**src/rtl/frame_bin_accumulator_pkg.sv**
```systemverilog
// Shared constants and helpers for the frame/bin accumulator.
package frame_bin_accumulator_pkg;

  // Saturation mode selectors for the SAT parameter
  localparam int SAT_WRAP  = 0;
  localparam int SAT_CLAMP = 1;

  // Default geometry, kept for blocks that size buffers off this unit
  localparam int NBIN_DEF   = 16;
  localparam int NFRAME_DEF = 9;

  // Ceil(log2(n)), never below 1 so a counter always has at least one bit
  function automatic int fba_clog2(input int n);
    int w;
    w = 1;
    while ((1 << w) < n) w++;
    return w;
  endfunction

  localparam int BIN_W_DEF = fba_clog2(NBIN_DEF);
  localparam int FRM_W_DEF = fba_clog2(NFRAME_DEF);

endpackage

```
**src/rtl/frame_bin_accumulator_if.sv**
```systemverilog
// Sample stream in, per-bin totals out. Master drives samples, slave is the accumulator.
interface frame_bin_accumulator_if
  import frame_bin_accumulator_pkg::*;
#(
  parameter int IL   = 10,
  parameter int OL   = 14,
  parameter int NBIN = NBIN_DEF
);
  localparam int BW = fba_clog2(NBIN);

  logic          iCLR;
  logic          iEN;
  logic [IL-1:0] iDATA;
  logic          oEN;
  logic [OL-1:0] oDATA;
  logic [BW-1:0] oBIN;
  logic          oLAST;
  logic          oBUSY;
  logic          oOVF;

  modport master (
    output iCLR, iEN, iDATA,
    input  oEN, oDATA, oBIN, oLAST, oBUSY, oOVF
  );

  modport slave (
    input  iCLR, iEN, iDATA,
    output oEN, oDATA, oBIN, oLAST, oBUSY, oOVF
  );
endinterface

```
**src/rtl/frame_bin_accumulator_acc_sat_add.sv**
```systemverilog
// Combinational add of one sample into a bin total, with clamp-or-wrap on carry.
module acc_sat_add #(
  parameter int IL = 10,
  parameter int OL = 14
) (
  input  logic [OL-1:0] a,
  input  logic [IL-1:0] b,
  input  logic          load,
  input  logic          sat,
  output logic [OL-1:0] sum,
  output logic          ovf
);
  logic [OL:0] full;

  // Load ignores the stored total so the first frame of a set starts clean
  always_comb begin
    full = {1'b0, (load ? '0 : a)} + (OL+1)'(b);
    ovf  = full[OL];
    sum  = (ovf && sat) ? '1 : full[OL-1:0];
  end
endmodule

```
**src/rtl/frame_bin_accumulator.sv**
```systemverilog
// Sums each of NBIN bins over NFRAME frames and streams the totals on the last frame.
module frame_bin_accumulator
  import frame_bin_accumulator_pkg::*;
#(
  parameter int IL     = 10,
  parameter int OL     = 14,
  parameter int NBIN   = NBIN_DEF,
  parameter int NFRAME = NFRAME_DEF,
  parameter int SAT    = SAT_CLAMP
) (
  input logic                   iCLK,
  input logic                   iRST,
  frame_bin_accumulator_if.slave bus
);
  localparam int BW = fba_clog2(NBIN);
  localparam int FW = fba_clog2(NFRAME);

  logic [BW-1:0] binCnt, binCur;
  logic [FW-1:0] frmCnt, frmCur;
  logic          binLast, frmLast, frmFirst;
  logic [OL-1:0] mem [NBIN];
  logic [OL-1:0] sum;
  logic          sumOvf;
  logic          enQ, lastQ, ovfQ;
  logic [OL-1:0] dataQ;
  logic [BW-1:0] binQ;

  // A clear in the same cycle as a sample makes that sample bin 0 of frame 0
  assign binCur   = bus.iCLR ? '0 : binCnt;
  assign frmCur   = bus.iCLR ? '0 : frmCnt;
  assign binLast  = (binCur == BW'(NBIN - 1));
  assign frmLast  = (frmCur == FW'(NFRAME - 1));
  assign frmFirst = (frmCur == '0);

  acc_sat_add #(.IL(IL), .OL(OL)) u_add (
    .a    (mem[binCur]),
    .b    (bus.iDATA),
    .load (frmFirst),
    .sat  (SAT == SAT_CLAMP),
    .sum  (sum),
    .ovf  (sumOvf)
  );

  // Bin bank is not reset: frame 0 always overwrites before anything is read out
  always_ff @(posedge iCLK) begin
    if (bus.iEN) mem[binCur] <= sum;
  end

  // Counters, sticky overflow and the one-cycle output strobe
  always_ff @(posedge iCLK or posedge iRST) begin
    if (iRST) begin
      binCnt <= '0;
      frmCnt <= '0;
      ovfQ   <= 1'b0;
      enQ    <= 1'b0;
      dataQ  <= '0;
      binQ   <= '0;
      lastQ  <= 1'b0;
    end else begin
      enQ <= 1'b0;
      if (bus.iCLR) begin
        binCnt <= '0;
        frmCnt <= '0;
        ovfQ   <= 1'b0;
      end
      if (bus.iEN) begin
        binCnt <= binLast ? '0 : binCur + BW'(1);
        if (binLast) frmCnt <= frmLast ? '0 : frmCur + FW'(1);
        else         frmCnt <= frmCur;
        // Overflow of the accepted sample wins over a simultaneous clear
        if (sumOvf) ovfQ <= 1'b1;
        if (frmLast) begin
          enQ   <= 1'b1;
          dataQ <= sum;
          binQ  <= binCur;
          lastQ <= binLast;
        end
      end
    end
  end

  assign bus.oEN   = enQ;
  assign bus.oDATA = dataQ;
  assign bus.oBIN  = binQ;
  assign bus.oLAST = lastQ;
  assign bus.oOVF  = ovfQ;
  assign bus.oBUSY = (binCnt != '0) || (frmCnt != '0);
endmodule

```
**src/flat_wrapper.sv**
```systemverilog
// flat-port wrapper written by rule: the top's interface ports become plain ports
module frame_bin_accumulator_flat import frame_bin_accumulator_pkg::*;
#(
  parameter int IL     = 10,
  parameter int OL     = 14,
  parameter int NBIN   = NBIN_DEF,
  parameter int NFRAME = NFRAME_DEF,
  parameter int SAT    = SAT_CLAMP
)
  (iCLK, iRST, bus_iCLR, bus_iEN, bus_iDATA, bus_oEN, bus_oDATA, bus_oBIN, bus_oLAST, bus_oBUSY, bus_oOVF);
  frame_bin_accumulator_if #(.IL(IL), .OL(OL), .NBIN(NBIN)) bus_i ();
  input logic iCLK;
  input logic iRST;
  input wire logic [$bits(bus_i.iCLR)-1:0] bus_iCLR;
  input wire logic [$bits(bus_i.iEN)-1:0] bus_iEN;
  input wire logic [$bits(bus_i.iDATA)-1:0] bus_iDATA;
  output wire logic [$bits(bus_i.oEN)-1:0] bus_oEN;
  output wire logic [$bits(bus_i.oDATA)-1:0] bus_oDATA;
  output wire logic [$bits(bus_i.oBIN)-1:0] bus_oBIN;
  output wire logic [$bits(bus_i.oLAST)-1:0] bus_oLAST;
  output wire logic [$bits(bus_i.oBUSY)-1:0] bus_oBUSY;
  output wire logic [$bits(bus_i.oOVF)-1:0] bus_oOVF;
  assign bus_i.iCLR = bus_iCLR;
  assign bus_i.iEN = bus_iEN;
  assign bus_i.iDATA = bus_iDATA;
  assign bus_oEN = bus_i.oEN;
  assign bus_oDATA = bus_i.oDATA;
  assign bus_oBIN = bus_i.oBIN;
  assign bus_oLAST = bus_i.oLAST;
  assign bus_oBUSY = bus_i.oBUSY;
  assign bus_oOVF = bus_i.oOVF;
  frame_bin_accumulator #(.IL(IL), .OL(OL), .NBIN(NBIN), .NFRAME(NFRAME), .SAT(SAT)) u_core (.iCLK(iCLK), .iRST(iRST), .bus(bus_i));
endmodule
```
**config.mk**
```make
export PLATFORM = asap7
export DESIGN_NAME = frame_bin_accumulator_flat
export DESIGN_NICKNAME = d
export VERILOG_FILES = /design/src/rtl/frame_bin_accumulator_pkg.sv /design/src/rtl/frame_bin_accumulator_if.sv /design/src/rtl/frame_bin_accumulator_acc_sat_add.sv /design/src/rtl/frame_bin_accumulator.sv /design/src/flat_wrapper.sv
export SDC_FILE = /design/constraint.sdc
export NUM_CORES = 1
export LEC_CHECK = 0
export ABC_AREA = 1
export BUFFER_PORTS_ARGS = -buffer_cell BUFx2_ASAP7_75t_R
export CORE_MARGIN = 2.5
export CORE_UTILIZATION = 40
export CORNER = TC
export DETAILED_ROUTE_END_ITERATION = 8
export PLACE_DENSITY_LB_ADDON = 0.05
export SYNTH_ARGS = -nofsm -noshare
export SYNTH_HDL_FRONTEND = slang
export SYNTH_HIERARCHICAL = 1
export SYNTH_MINIMUM_KEEP_SIZE = 0
export SYNTH_SLANG_ARGS = --single-unit
```
**constraint.sdc**
```tcl
# times in ps, capacitances in fF
create_clock -name iCLK -period 600 [get_ports iCLK]
set_input_delay 60 -clock iCLK [delete_from_list [all_inputs] [get_ports iCLK]]
set_output_delay 60 -clock iCLK [all_outputs]
set_load 5 [all_outputs]
```
==> metrics.md, run 1 <==
| Metric | Value |
|---|---|
| Gpl congestion | `0.5396` |
| Cell taking the most area after synthesis | `DFFHQNx1` |
| DRC | `0` |
| Post-DRT Antenna Nets | `0` |
| Mapped Cells | `1644` |
| Pre-antenna DRT Iters | `4` |
| Worst skew pair latency | `88 ps` |
| Final Hold Viols | `0` |
| Starting density of the core | `0.4089` |
| Leak pwr | `209.5 nW` |
| GRT Total Usage | `0.07440` |
| Critical Path Max Stage Delay | `60 ps` |
| Wire length on M3 | `2464 um` |
| CTS Buf Count | `16` |
| Final period utilization | `0.9643` |
| Fin nets | `1701` |
| CP required | `668 ps` |
| Area after DPL | `219.8 um2` |
| Vert. Die Dim | `28.12 um` |
| Max IR drop VDD | `1978 uV` |
| Worst setup EP type | `flop` |
| Sink Count | `253` |
| Vias in the first global route | `12.47k` |
| Area delta synth->final | `6.750%` |
| M4 WL post-DR | `229 um` |
| Number of buffers added on ports | `35` |
| Status | `completed` |
| DRT M2 WL | `2220 um` |
| Synth top area share | `0.3054` |
| Share of post-route cells with drive strength above 1 | `0.2442` |
| Worst Path Max Fanout | `20` |
| Setup WS pre-CTS | `2.826 ps` |
| Post-DP HPWL | `3318 um` |
| Die area | `790.8 um2` |
| Finished Layout Cells | `1863` |
| Grt total ovfl | `0` |
| Max stage delay cell, worst path | `DFFASRHQNx1` |
| Final Skew | `9.928 ps` |
| Minimum clock period | `578.6 ps` |
| Fin worst setup slack | `21.42 ps` |
| Crit-path cells | `BUFx6f -> BUFx6f -> BUFx10 -> NAND2x1 -> AND2x2 -> AOI21x1 -> AOI21x1 -> NAND2x1 -> NAND2x1 -> INVx1 -> NOR2x2 -> XNOR2x2 -> NOR2x2 -> NAND3x1 -> NOR2x1 -> OAI21x1 -> BUFx6f -> BUFx6f -> NAND2x1 -> BUFx6f -> OR3x1 -> OA21x2` |
| Startpoint Class | `flop` |
| Die W | `28.12 um` |
| Vias/cell | `7.374` |
| Dpl cells | `1818` |
| Critical path's most frequent cell | `BUFx6f` |
| IO Pins | `36` |
| WL/cell | `2.699 um` |
| Max-Cap Viols | `0` |
| Fin Hold WS | `9.397 ps` |
| Total wire length | `5029 um` |
| Yosys cell types | `36` |
| FMAX | `1728 MHz` |
| Vias post-DR | `13.74k` |
| Total power | `0.001407 W` |
| Largest net degree at the start of global routing | `52` |
| Path type of the worst min-delay path | `in -> reg` |
| Final setup viols | `0` |
| Bufs on Longest Clock Path | `3` |
| Root buffer cell | `BUFx8` |
| Synth warnings | `34` |
| Post-synthesis sequential area ratio | `0.3568` |
| CP Class | `reg -> reg` |
| Core box area | `523.0 um2` |
| Predominant post-synthesis flop cell | `DFFHQNx1` |
| Row cnt | `84` |
| Mean Syn Cell Area | `0.1301 um2` |
| Arrival @ worst endpoint | `647 ps` |
| Slew HR | `0.1943` |
| Max Transition Viols Final | `0` |
| First-pass GRT wire length | `7431 um` |
| Pwr per Cell Area | `6162 mW/mm2` |
| Finished Cell Area | `228.3 um2` |
| Flop-to-flop setup slack | `21 ps` |
| Synth area leaders | `DFFHQNx1, NAND2x1, OAI21x1` |
| Diodes inserted | `0` |
| Post-synthesis cell area | `213.9 um2` |
| Worst Tran Pin Value | `257.8 ps` |
| Initial drt markers | `187` |
| Yosys reg bits | `253` |
| CTS tree | `built` |
| FFs w/ async S/R, synth | `0.1146` |
| CTS H-tree lvls | `1` |
| Reg clk slew, reported paths | `17 ps` |
| CTS Hold Bufs | `0` |
-- cell usage in the layout, fill, tap and decap left out, drive strengths merged --
cell,Yosys,layout
OR3,19,19
OR2,1,1
XOR2,10,10
NOR2,131,131
NAND2,393,393
XNOR2,5,5
NAND3,26,26
AND3,9,9
NOR3,45,45
AO22,1,1
BUF,135,156
OAI21,147,147
DFFASRHQN,29,29
INV,80,81
DFFHQN,224,224
TIEHI,1,30
AOI211,1,1
OA21,135,135
FA,1,1
AOI21,135,135
AND2,55,55
AO21,59,59
OR4,1,1
AO31,1,1
-- routing by layer --
metal  vias up  part of all wire  GRT usage
M1        5358                 -          -
M2        7877              0.44     0.1798
M3         431              0.49     0.1551
M4          71             0.046    0.01146
M5           0             0.023    0.01115
M6           0                 0          0
M7           -                 0          0
-- layout make-up --
type                            instances  area, um2
Clock buffer                           26      6.109
Clock inverter                          1    0.07290
Fill cell                            2706      294.7
Inverter                               80      3.718
Multi-Input combinational cell       1175      121.9
Sequential cell                       253      76.31
Tap cell                              168      4.899
Tie cell                               30      1.312
Timing Repair Buffer                  130      13.97
-- logic make-up (layout without fill, tap and decap cells) --
family                     after synthesis  after routing  synth area share
and+or+nand+nor                        680            680            0.3112
AOI/OAI and AO/OA                      479            479            0.2453
DFF                                    253            253            0.3568
buffers and inverters                  215            237           0.07431
xor gates and xnor gates                15             15           0.01125
adders and majority gates                1              1         0.0009545
other                                    1             30         0.0002045
-- final timing paths --
check	startpoint	to	cells past startpoint
max	u_core/binCnt[0]	u_core/bus.oDATA[1]	22
min	bus_iEN	u_core/bus.oOVF	2
max reg2reg	u_core/binCnt[0]	u_core/bus.oDATA[1]	22
min reg2reg	u_core/mem[11][13]	u_core/mem[11][13]	1
max in group asynchronous	iRST	u_core/frmCnt[1]	2
min in group asynchronous	iRST	u_core/bus.oBIN[1]	2
-- power breakdown --
part | internal (W) | switching, W
Combinational | 0.000158 | 0.000189
Clock | 0.000210 | 0.000180
Sequential | 0.000607 | 0.0000625
Total | 0.000974 | 0.000432
-- through the flow --
step                setup TNS (ps)    util
finish                           0  0.4365
detailed placement               0  0.4202
global route                -1.564  0.4365
floorplan                        0       -
CTS                              0  0.4321
global placement                 0  0.4202
-- timing repair --
item	4_1_cts	5_1_grt
gates resized for setup	0	15
endpoints found under the hold margin	0	0
endpoints found under the setup margin	0	68
setup buffers	0	16
-- worst max-delay path, delay by kind of cell (launching register included) --
family,cells,cell delay (ps)
AO/OA/AOI/OAI,4,69
flip-flops,1,60
AND/OR/NAND/NOR,10,182
buffers and inverters,7,173
XOR/XNOR,1,43
-- flip-flops by register name, summed over array words and instances (netlist names) --
signal and flops:
u_core/mem 224, u_core/bus.oDATA 14, u_core/binCnt 4, u_core/bus.oBIN 4, u_core/frmCnt 4, u_core/bus.oEN 1, u_core/bus.oLAST 1, u_core/bus.oOVF 1
-- synthesized netlist by cell type, types with 2 or more instances --
| cell | n |
|---|---|
| BUFx2 | 87 |
| BUFx6f | 8 |
| XOR2x2 | 10 |
| AND2x4 | 3 |
| BUFx4f | 4 |
| NOR3x1 | 45 |
| NAND2x1 | 373 |
| BUFx3 | 28 |
| INVx1 | 72 |
| OAI21x1 | 147 |
| AOI21x1 | 135 |
| BUFx12f | 6 |
| DFFASRHQNx1 | 29 |
| INVx3 | 3 |
| AND3x1 | 9 |
| AO21x2 | 6 |
| NAND3x1 | 26 |
| AND2x2 | 52 |
| DFFHQNx1 | 224 |
| OA21x2 | 135 |
| AO21x1 | 53 |
| NOR2x1 | 122 |
| NOR2x2 | 9 |
| NAND2x2 | 20 |
| INVx2 | 4 |
| OR3x1 | 19 |
| BUFx4 | 2 |
| XNOR2x2 | 5 |
Note: power is estimated with default switching activity, not from simulation.
==> run 2, diff against run 1 <==
--- a/config.mk
+++ b/config.mk
@@ -8,9 +8,10 @@
 export ABC_AREA = 1
 export BUFFER_PORTS_ARGS = -buffer_cell BUFx2_ASAP7_75t_R
 export CORE_MARGIN = 2.5
-export CORE_UTILIZATION = 40
+export CORE_UTILIZATION = 57
 export CORNER = TC
 export DETAILED_ROUTE_END_ITERATION = 8
+export GPL_ROUTABILITY_DRIVEN = 0
 export PLACE_DENSITY_LB_ADDON = 0.05
 export SYNTH_ARGS = -nofsm -noshare
 export SYNTH_HDL_FRONTEND = slang
==> run 2 against run 1 <==
- sequential cell count is the same
- die area shrank 25%
- first-iteration DRC count grew 4.3%
- clock power grew 13%
- clock skew shrank 1.7 ps
- combinational power shrank 2%
- design area shrank 0.65%
- critical path type unchanged
- largest power group unchanged
- highest routed layer unchanged
==> metrics.md, run 2 (synthesized netlist as in run 1, its figures left out) <==
| Metric | Value |
|---|---|
| Commonest non-fill, non-tap cells in the layout | `NAND2x1, DFFHQNx1, OAI21x1` |
| Max-Cap Viols | `0` |
| Arrival @ worst endpoint | `663 ps` |
| Critical path's most frequent cell | `NAND2x1` |
| GRT Total Usage | `0.09039` |
| Diodes inserted | `0` |
| Core box area | `364.4 um2` |
| DRC | `0` |
| Path type of the worst min-delay path | `in -> reg` |
| Final Hold Viols | `0` |
| CTS tree | `built` |
| Root buffer cell | `BUFx4` |
| Final Skew | `8.221 ps` |
| Largest delay share family, worst path | `simple AND/OR/NAND/NOR gates` |
| WL/cell | `2.427 um` |
| Pre-antenna DRT Iters | `4` |
| Vias/cell | `7.524` |
| Vert. Die Dim | `24.37 um` |
| Commonest non-fill, non-tap cell in the layout | `NAND2x1` |
| Number of buffers added on ports | `35` |
| Reg clk slew, reported paths | `16 ps` |
| Area delta synth->final | `6.061%` |
| Largest register FFs | `224` |
| Max Transition Viols Final | `0` |
| CTS H-tree lvls | `2` |
| First-pass GRT wire length | `6911 um` |
| Initial drt markers | `195` |
| Vias in the first global route | `12.50k` |
| Filler instances | `1985` |
| RSZ-0062 raised after global routing | `false` |
| CP Class | `reg -> reg` |
| R2R cell count | `22` |
| Largest net degree at the start of global routing | `32` |
| Most flops, register | `u_core/mem` |
| Final setup viols | `0` |
| Status | `completed` |
| Multi-input combinational cell area | `121.6 um2` |
| Minimum clock period | `580.9 ps` |
| Max IR drop VDD | `1855 uV` |
| Worst skew pair latency | `97 ps` |
| Slew HR | `0.1830` |
| Fin nets | `1695` |
| Worst setup EP type | `flop` |
| IO Pins | `36` |
| Row cnt | `70` |
| Sink Count | `253` |
| Register area | `76.31 um2` |
| Finished Layout Cells | `1844` |
| Post-DRT Antenna Nets | `0` |
| Max stage delay cell, worst path | `DFFASRHQNx1` |
| Startpoint Class | `flop` |
| Worst Path Max Fanout | `25` |
| Die area | `593.8 um2` |
| Die W | `24.37 um` |
| Dpl cells | `1776` |
| Starting density of the core | `0.5870` |
| Stages on the worst setup path | `22` |
| Worst Tran Pin Value | `261.4 ps` |
| Share of post-route cells with drive strength above 1 | `0.2447` |
| Bufs on Longest Clock Path | `3` |
| CTS Buf Count | `34` |
| Total wire length | `4476 um` |
| Worst Path Buf+Inv | `6` |
| Pwr per Cell Area | `6405 mW/mm2` |
| Grt total ovfl | `0` |
| Min-Delay Path Depth | `3` |
| Setup TNS | `0 ps` |
| Crit-path cells | `BUFx3 -> NOR2x2 -> BUFx10 -> AOI21x1 -> NAND2x1 -> AOI21x1 -> NOR2x1 -> NAND2x1 -> NAND3x1 -> INVx1 -> FAx1 -> INVx1 -> NAND3x1 -> NOR2x1 -> OAI21x1 -> NOR2x1 -> OAI21x1 -> BUFx6f -> NAND2x1 -> BUFx3 -> NAND2x1 -> OAI21x1` |
| Leak pwr | `204.6 nW` |
| Final period utilization | `0.9682` |
| CP required | `682 ps` |
| Critical Path Max Stage Delay | `65 ps` |
| Post-DP HPWL | `3071 um` |
| FMAX | `1721 MHz` |
| Vias post-DR | `13.88k` |
[run 2: path summary, 6_finish.rpt]
path	startpoint	end	slack, ps
max	u_core/binCnt[0]	u_core/mem[15][4]	19
min	bus_iCLR	u_core/frmCnt[1]	8
max reg2reg	u_core/binCnt[0]	u_core/mem[15][4]	19
min reg2reg	u_core/mem[3][13]	u_core/mem[3][13]	53
max in group asynchronous	iRST	u_core/bus.oOVF	522
min in group asynchronous	iRST	u_core/bus.oDATA[7]	22
[run 2: cell type report]
cell class              count  area share
well taps                 140     0.01800
multi-input cells        1175      0.5362
repair buffers            106     0.04905
clock buffers              57     0.03606
inverters                  80     0.01633
flip-flops and latches    253      0.3364
tie cells                  30    0.005785
clock inverters             3    0.002186
[run 2: per-stage QoR]
stage	total power (W)	hold WS [ps]	setup WS [ps]	util	instance area (um2)
global route	0.001495	2.705	1.214	0.6225	226.8
detailed placement	0.001021	53.60	4.394	0.5956	217.0
finish	0.001453	8.301	19.08	0.6225	226.8
global placement	0.001019	53.07	6.626	0.5956	217.0
CTS	0.001453	1.717	0.4582	0.6196	225.8
floorplan	0.0009760	51.92	12.85	-	215.1
[run 2: repair_timing]
item                       4_1_cts  5_1_grt
setup endpoints to repair        0       82
setup buffers                    0        7
hold buffers                     1        0
hold endpoints to repair         2        0
gates resized for setup          0        9
[run 2: worst min-delay path: stages]
cell,delay (ps)
BUFx3,21
NOR2x1,14
OA21x2,24
[run 2: where the power goes]
part           internal (W)  total, W  switching (W)  leakage, nW
Sequential         0.000607  0.000670      0.0000628         53.2
Clock              0.000253  0.000442       0.000189         11.0
Combinational      0.000154  0.000341       0.000187          140
Total               0.00101   0.00145       0.000438          205
[run 2: routing by layer]
| layer | vias up | track usage | wire length (um) | part of all wire |
|---|---|---|---|---|
| M5 | 0 | 0.01644 | 112 | 0.025 |
| M3 | 623 | 0.1881 | 2244 | 0.50 |
| M2 | 7784 | 0.2129 | 1774 | 0.40 |
| M6 | 0 | 0 | 0 | 0 |
| M7 | - | 0 | 0 | 0 |
| M4 | 107 | 0.01893 | 345 | 0.077 |
| M1 | 5361 | - | - | - |
==> run 3, diff against run 2 <==
--- a/config.mk
+++ b/config.mk
@@ -7,8 +7,10 @@
 export LEC_CHECK = 0
 export ABC_AREA = 1
 export BUFFER_PORTS_ARGS = -buffer_cell BUFx2_ASAP7_75t_R
+export CELL_PAD_IN_SITES_DETAIL_PLACEMENT = 0
+export CELL_PAD_IN_SITES_GLOBAL_PLACEMENT = 1
 export CORE_MARGIN = 2.5
-export CORE_UTILIZATION = 57
+export CORE_UTILIZATION = 46
 export CORNER = TC
 export DETAILED_ROUTE_END_ITERATION = 8
 export GPL_ROUTABILITY_DRIVEN = 0
==> run 3 against run 2 <==
- sequential share of layout area hardly changed
- total power shrank 3.9%
- design area down 0.10%
- sequential power is essentially flat
- cell count increased by 0.27%
- hold slack gained 0.77 ps
- sequential cell count unchanged
- first-iteration DRC count shrank 12%
- wire length grew 7.0%
- critical path depth decreased by 2
- register-to-register slack got worse by 3 ps
==> metrics.md, run 3 (synthesized netlist as in run 1, its figures left out) <==
| Metric | Value |
|---|---|
| Hold wc startpoint | `bus_iEN` |
| Reg clk slew, reported paths | `17 ps` |
| Commonest non-fill, non-tap cell in the layout | `NAND2x1` |
| Total power | `0.001396 W` |
| Die area | `705.5 um2` |
| Share of post-route cells with drive strength above 1 | `0.2389` |
| CTS H-tree lvls | `1` |
| Max stage delay cell, worst path | `DFFASRHQNx1` |
| Startpoint Class | `flop` |
| Largest net degree at the start of global routing | `36` |
| Row cnt | `79` |
| Vias in the first global route | `12.21k` |
| Initial drt markers | `171` |
| Bufs on Longest Clock Path | `3` |
| Leak pwr | `206.1 nW` |
| Pre-antenna DRT Iters | `3` |
| IO Pins | `36` |
| Vias post-DR | `13.72k` |
| Worst setup EP type | `flop` |
| Diodes inserted | `0` |
| FMAX | `1713 MHz` |
| Most flops, register | `u_core/mem` |
| Worst Tran Pin Value | `261.8 ps` |
| Finished Core Util | `0.4943` |
| Finished Layout Cells | `1849` |
| Max IR drop VDD | `3850 uV` |
| Final period utilization | `0.9729` |
| Starting density of the core | `0.4665` |
| Vias/cell | `7.422` |
| Max-Cap Viols | `0` |
| Total wire length | `4788 um` |
| Gr busiest metal | `M2` |
| WL/cell | `2.590 um` |
| Worst skew pair latency | `86 ps` |
| GRT Total Usage | `0.08021` |
| Sink Count | `253` |
| Final setup viols | `0` |
| Area delta synth->final | `5.952%` |
| Largest register FFs | `224` |
| CTS Hold Bufs | `0` |
| Pwr per Cell Area | `6160 mW/mm2` |
| Worst Path Max Fanout | `18` |
| Setup TNS | `0 ps` |
| First-pass GRT wire length | `7195 um` |
| Arrival @ worst endpoint | `657 ps` |
| Final Skew | `9.207 ps` |
| Post-DRT Antenna Nets | `0` |
| Grt total ovfl | `0` |
| Root buffer cell | `BUFx8` |
| Crit-path cells | `BUFx3 -> BUFx6f -> BUFx3 -> OAI21x1 -> NAND2x1 -> AOI21x1 -> NOR2x1 -> NAND2x1 -> INVx1 -> OR3x1 -> NAND2x2 -> NOR2x2 -> NAND3x1 -> NOR2x1 -> OAI21x1 -> BUFx6f -> OAI21x1 -> BUFx6f -> NAND2x1 -> OAI21x1` |
| Minimum clock period | `583.8 ps` |
| Vert. Die Dim | `26.56 um` |
| DRC | `0` |
| M4 Resource Use GR | `0.01052` |
| Die W | `26.56 um` |
| Crit Reg-Reg Startpoint | `u_core/binCnt[0]` |
| CTS Buf Count | `16` |
| GRT M2 Usage | `0.1996` |
| CP Class | `reg -> reg` |
| Final Hold Viols | `0` |
| Critical Path Max Stage Delay | `63 ps` |
| CTS tree | `built` |
| Fin Hold WS | `9.068 ps` |
| Max Transition Viols Final | `0` |
| RSZ-0062 raised after global routing | `true` |
| Path type of the worst min-delay path | `in -> reg` |
| Commonest non-fill, non-tap cells in the layout | `NAND2x1, DFFHQNx1, OAI21x1` |
| Post-DP HPWL | `3284 um` |
| Number of buffers added on ports | `35` |
| Status | `completed` |
| CP required | `673 ps` |
| Slew HR | `0.1819` |
| Fin nets | `1697` |
| CP startpoint | `u_core/binCnt[0]` |
| Core box area | `458.4 um2` |
| Critical path's most frequent cell | `OAI21x1` |
| M3 Use GR | `0.1657` |
| Dpl cells | `1816` |
-- run 3: critical path, delay by kind of cell (launching register included) --
| family | cells | cell delay [ps] |
|---|---|---|
| AO/OA/AOI/OAI | 5 | 108 |
| buffers and inverters | 6 | 173 |
| flip-flops | 1 | 63 |
| AND/OR/NAND/NOR | 9 | 205 |
-- run 3: final cells by class --
cell class | instances | area, um2
Inverter | 80 | 3.703
Tie cell | 30 | 1.312
Multi-Input combinational cell | 1175 | 121.7
Clock buffer | 27 | 6.007
Timing Repair Buffer | 126 | 12.98
Tap cell | 158 | 4.607
Sequential cell | 253 | 76.31
Fill cell | 2410 | 231.8
-- run 3: power breakdown --
group / internal, W / switching, W
Sequential: 0.000607 / 0.0000626
Combinational: 0.000158 / 0.000188
Clock: 0.000202 / 0.000178
-- run 3: final timing paths --
kind / endpoint / slack [ps] / cells after the start
setup / recovery: u_core/mem[10][11] / 16 / 20
hold / removal: u_core/bus.oOVF / 9 / 2
setup reg to reg: u_core/mem[10][11] / 16 / 20
hold reg to reg: u_core/mem[3][0] / 53 / 1
max in group asynchronous: u_core/bus.oBIN[2] / 513 / 2
min in group asynchronous: u_core/bus.oDATA[8] / 37 / 2
-- run 3: repair_timing --
| item | in CTS | in global routing |
|---|---|---|
| gates resized for setup | 0 | 2 |
| setup buffers | 0 | 6 |
| setup endpoints to repair | 0 | 91 |
-- run 3: metal layers --
layer,routed length (um),share of wire
M5,96,0.020
M3,2353,0.49
M4,230,0.048
M7,0,0
M6,0,0
M2,2107,0.44
-- run 3: through the flow --
| stage | area, um2 | worst slack [ps] |
|---|---|---|
| 2_1_floorplan | 215.1 | 12.85 |
| 3_3_place_gp | 219.9 | 4.911 |
| 3_5_place_dp | 219.9 | 4.199 |
| 4_1_cts | 225.9 | 6.651 |
| 5_1_grt | 226.6 | -4.970 |
| 6_report | 226.6 | 16.24 |
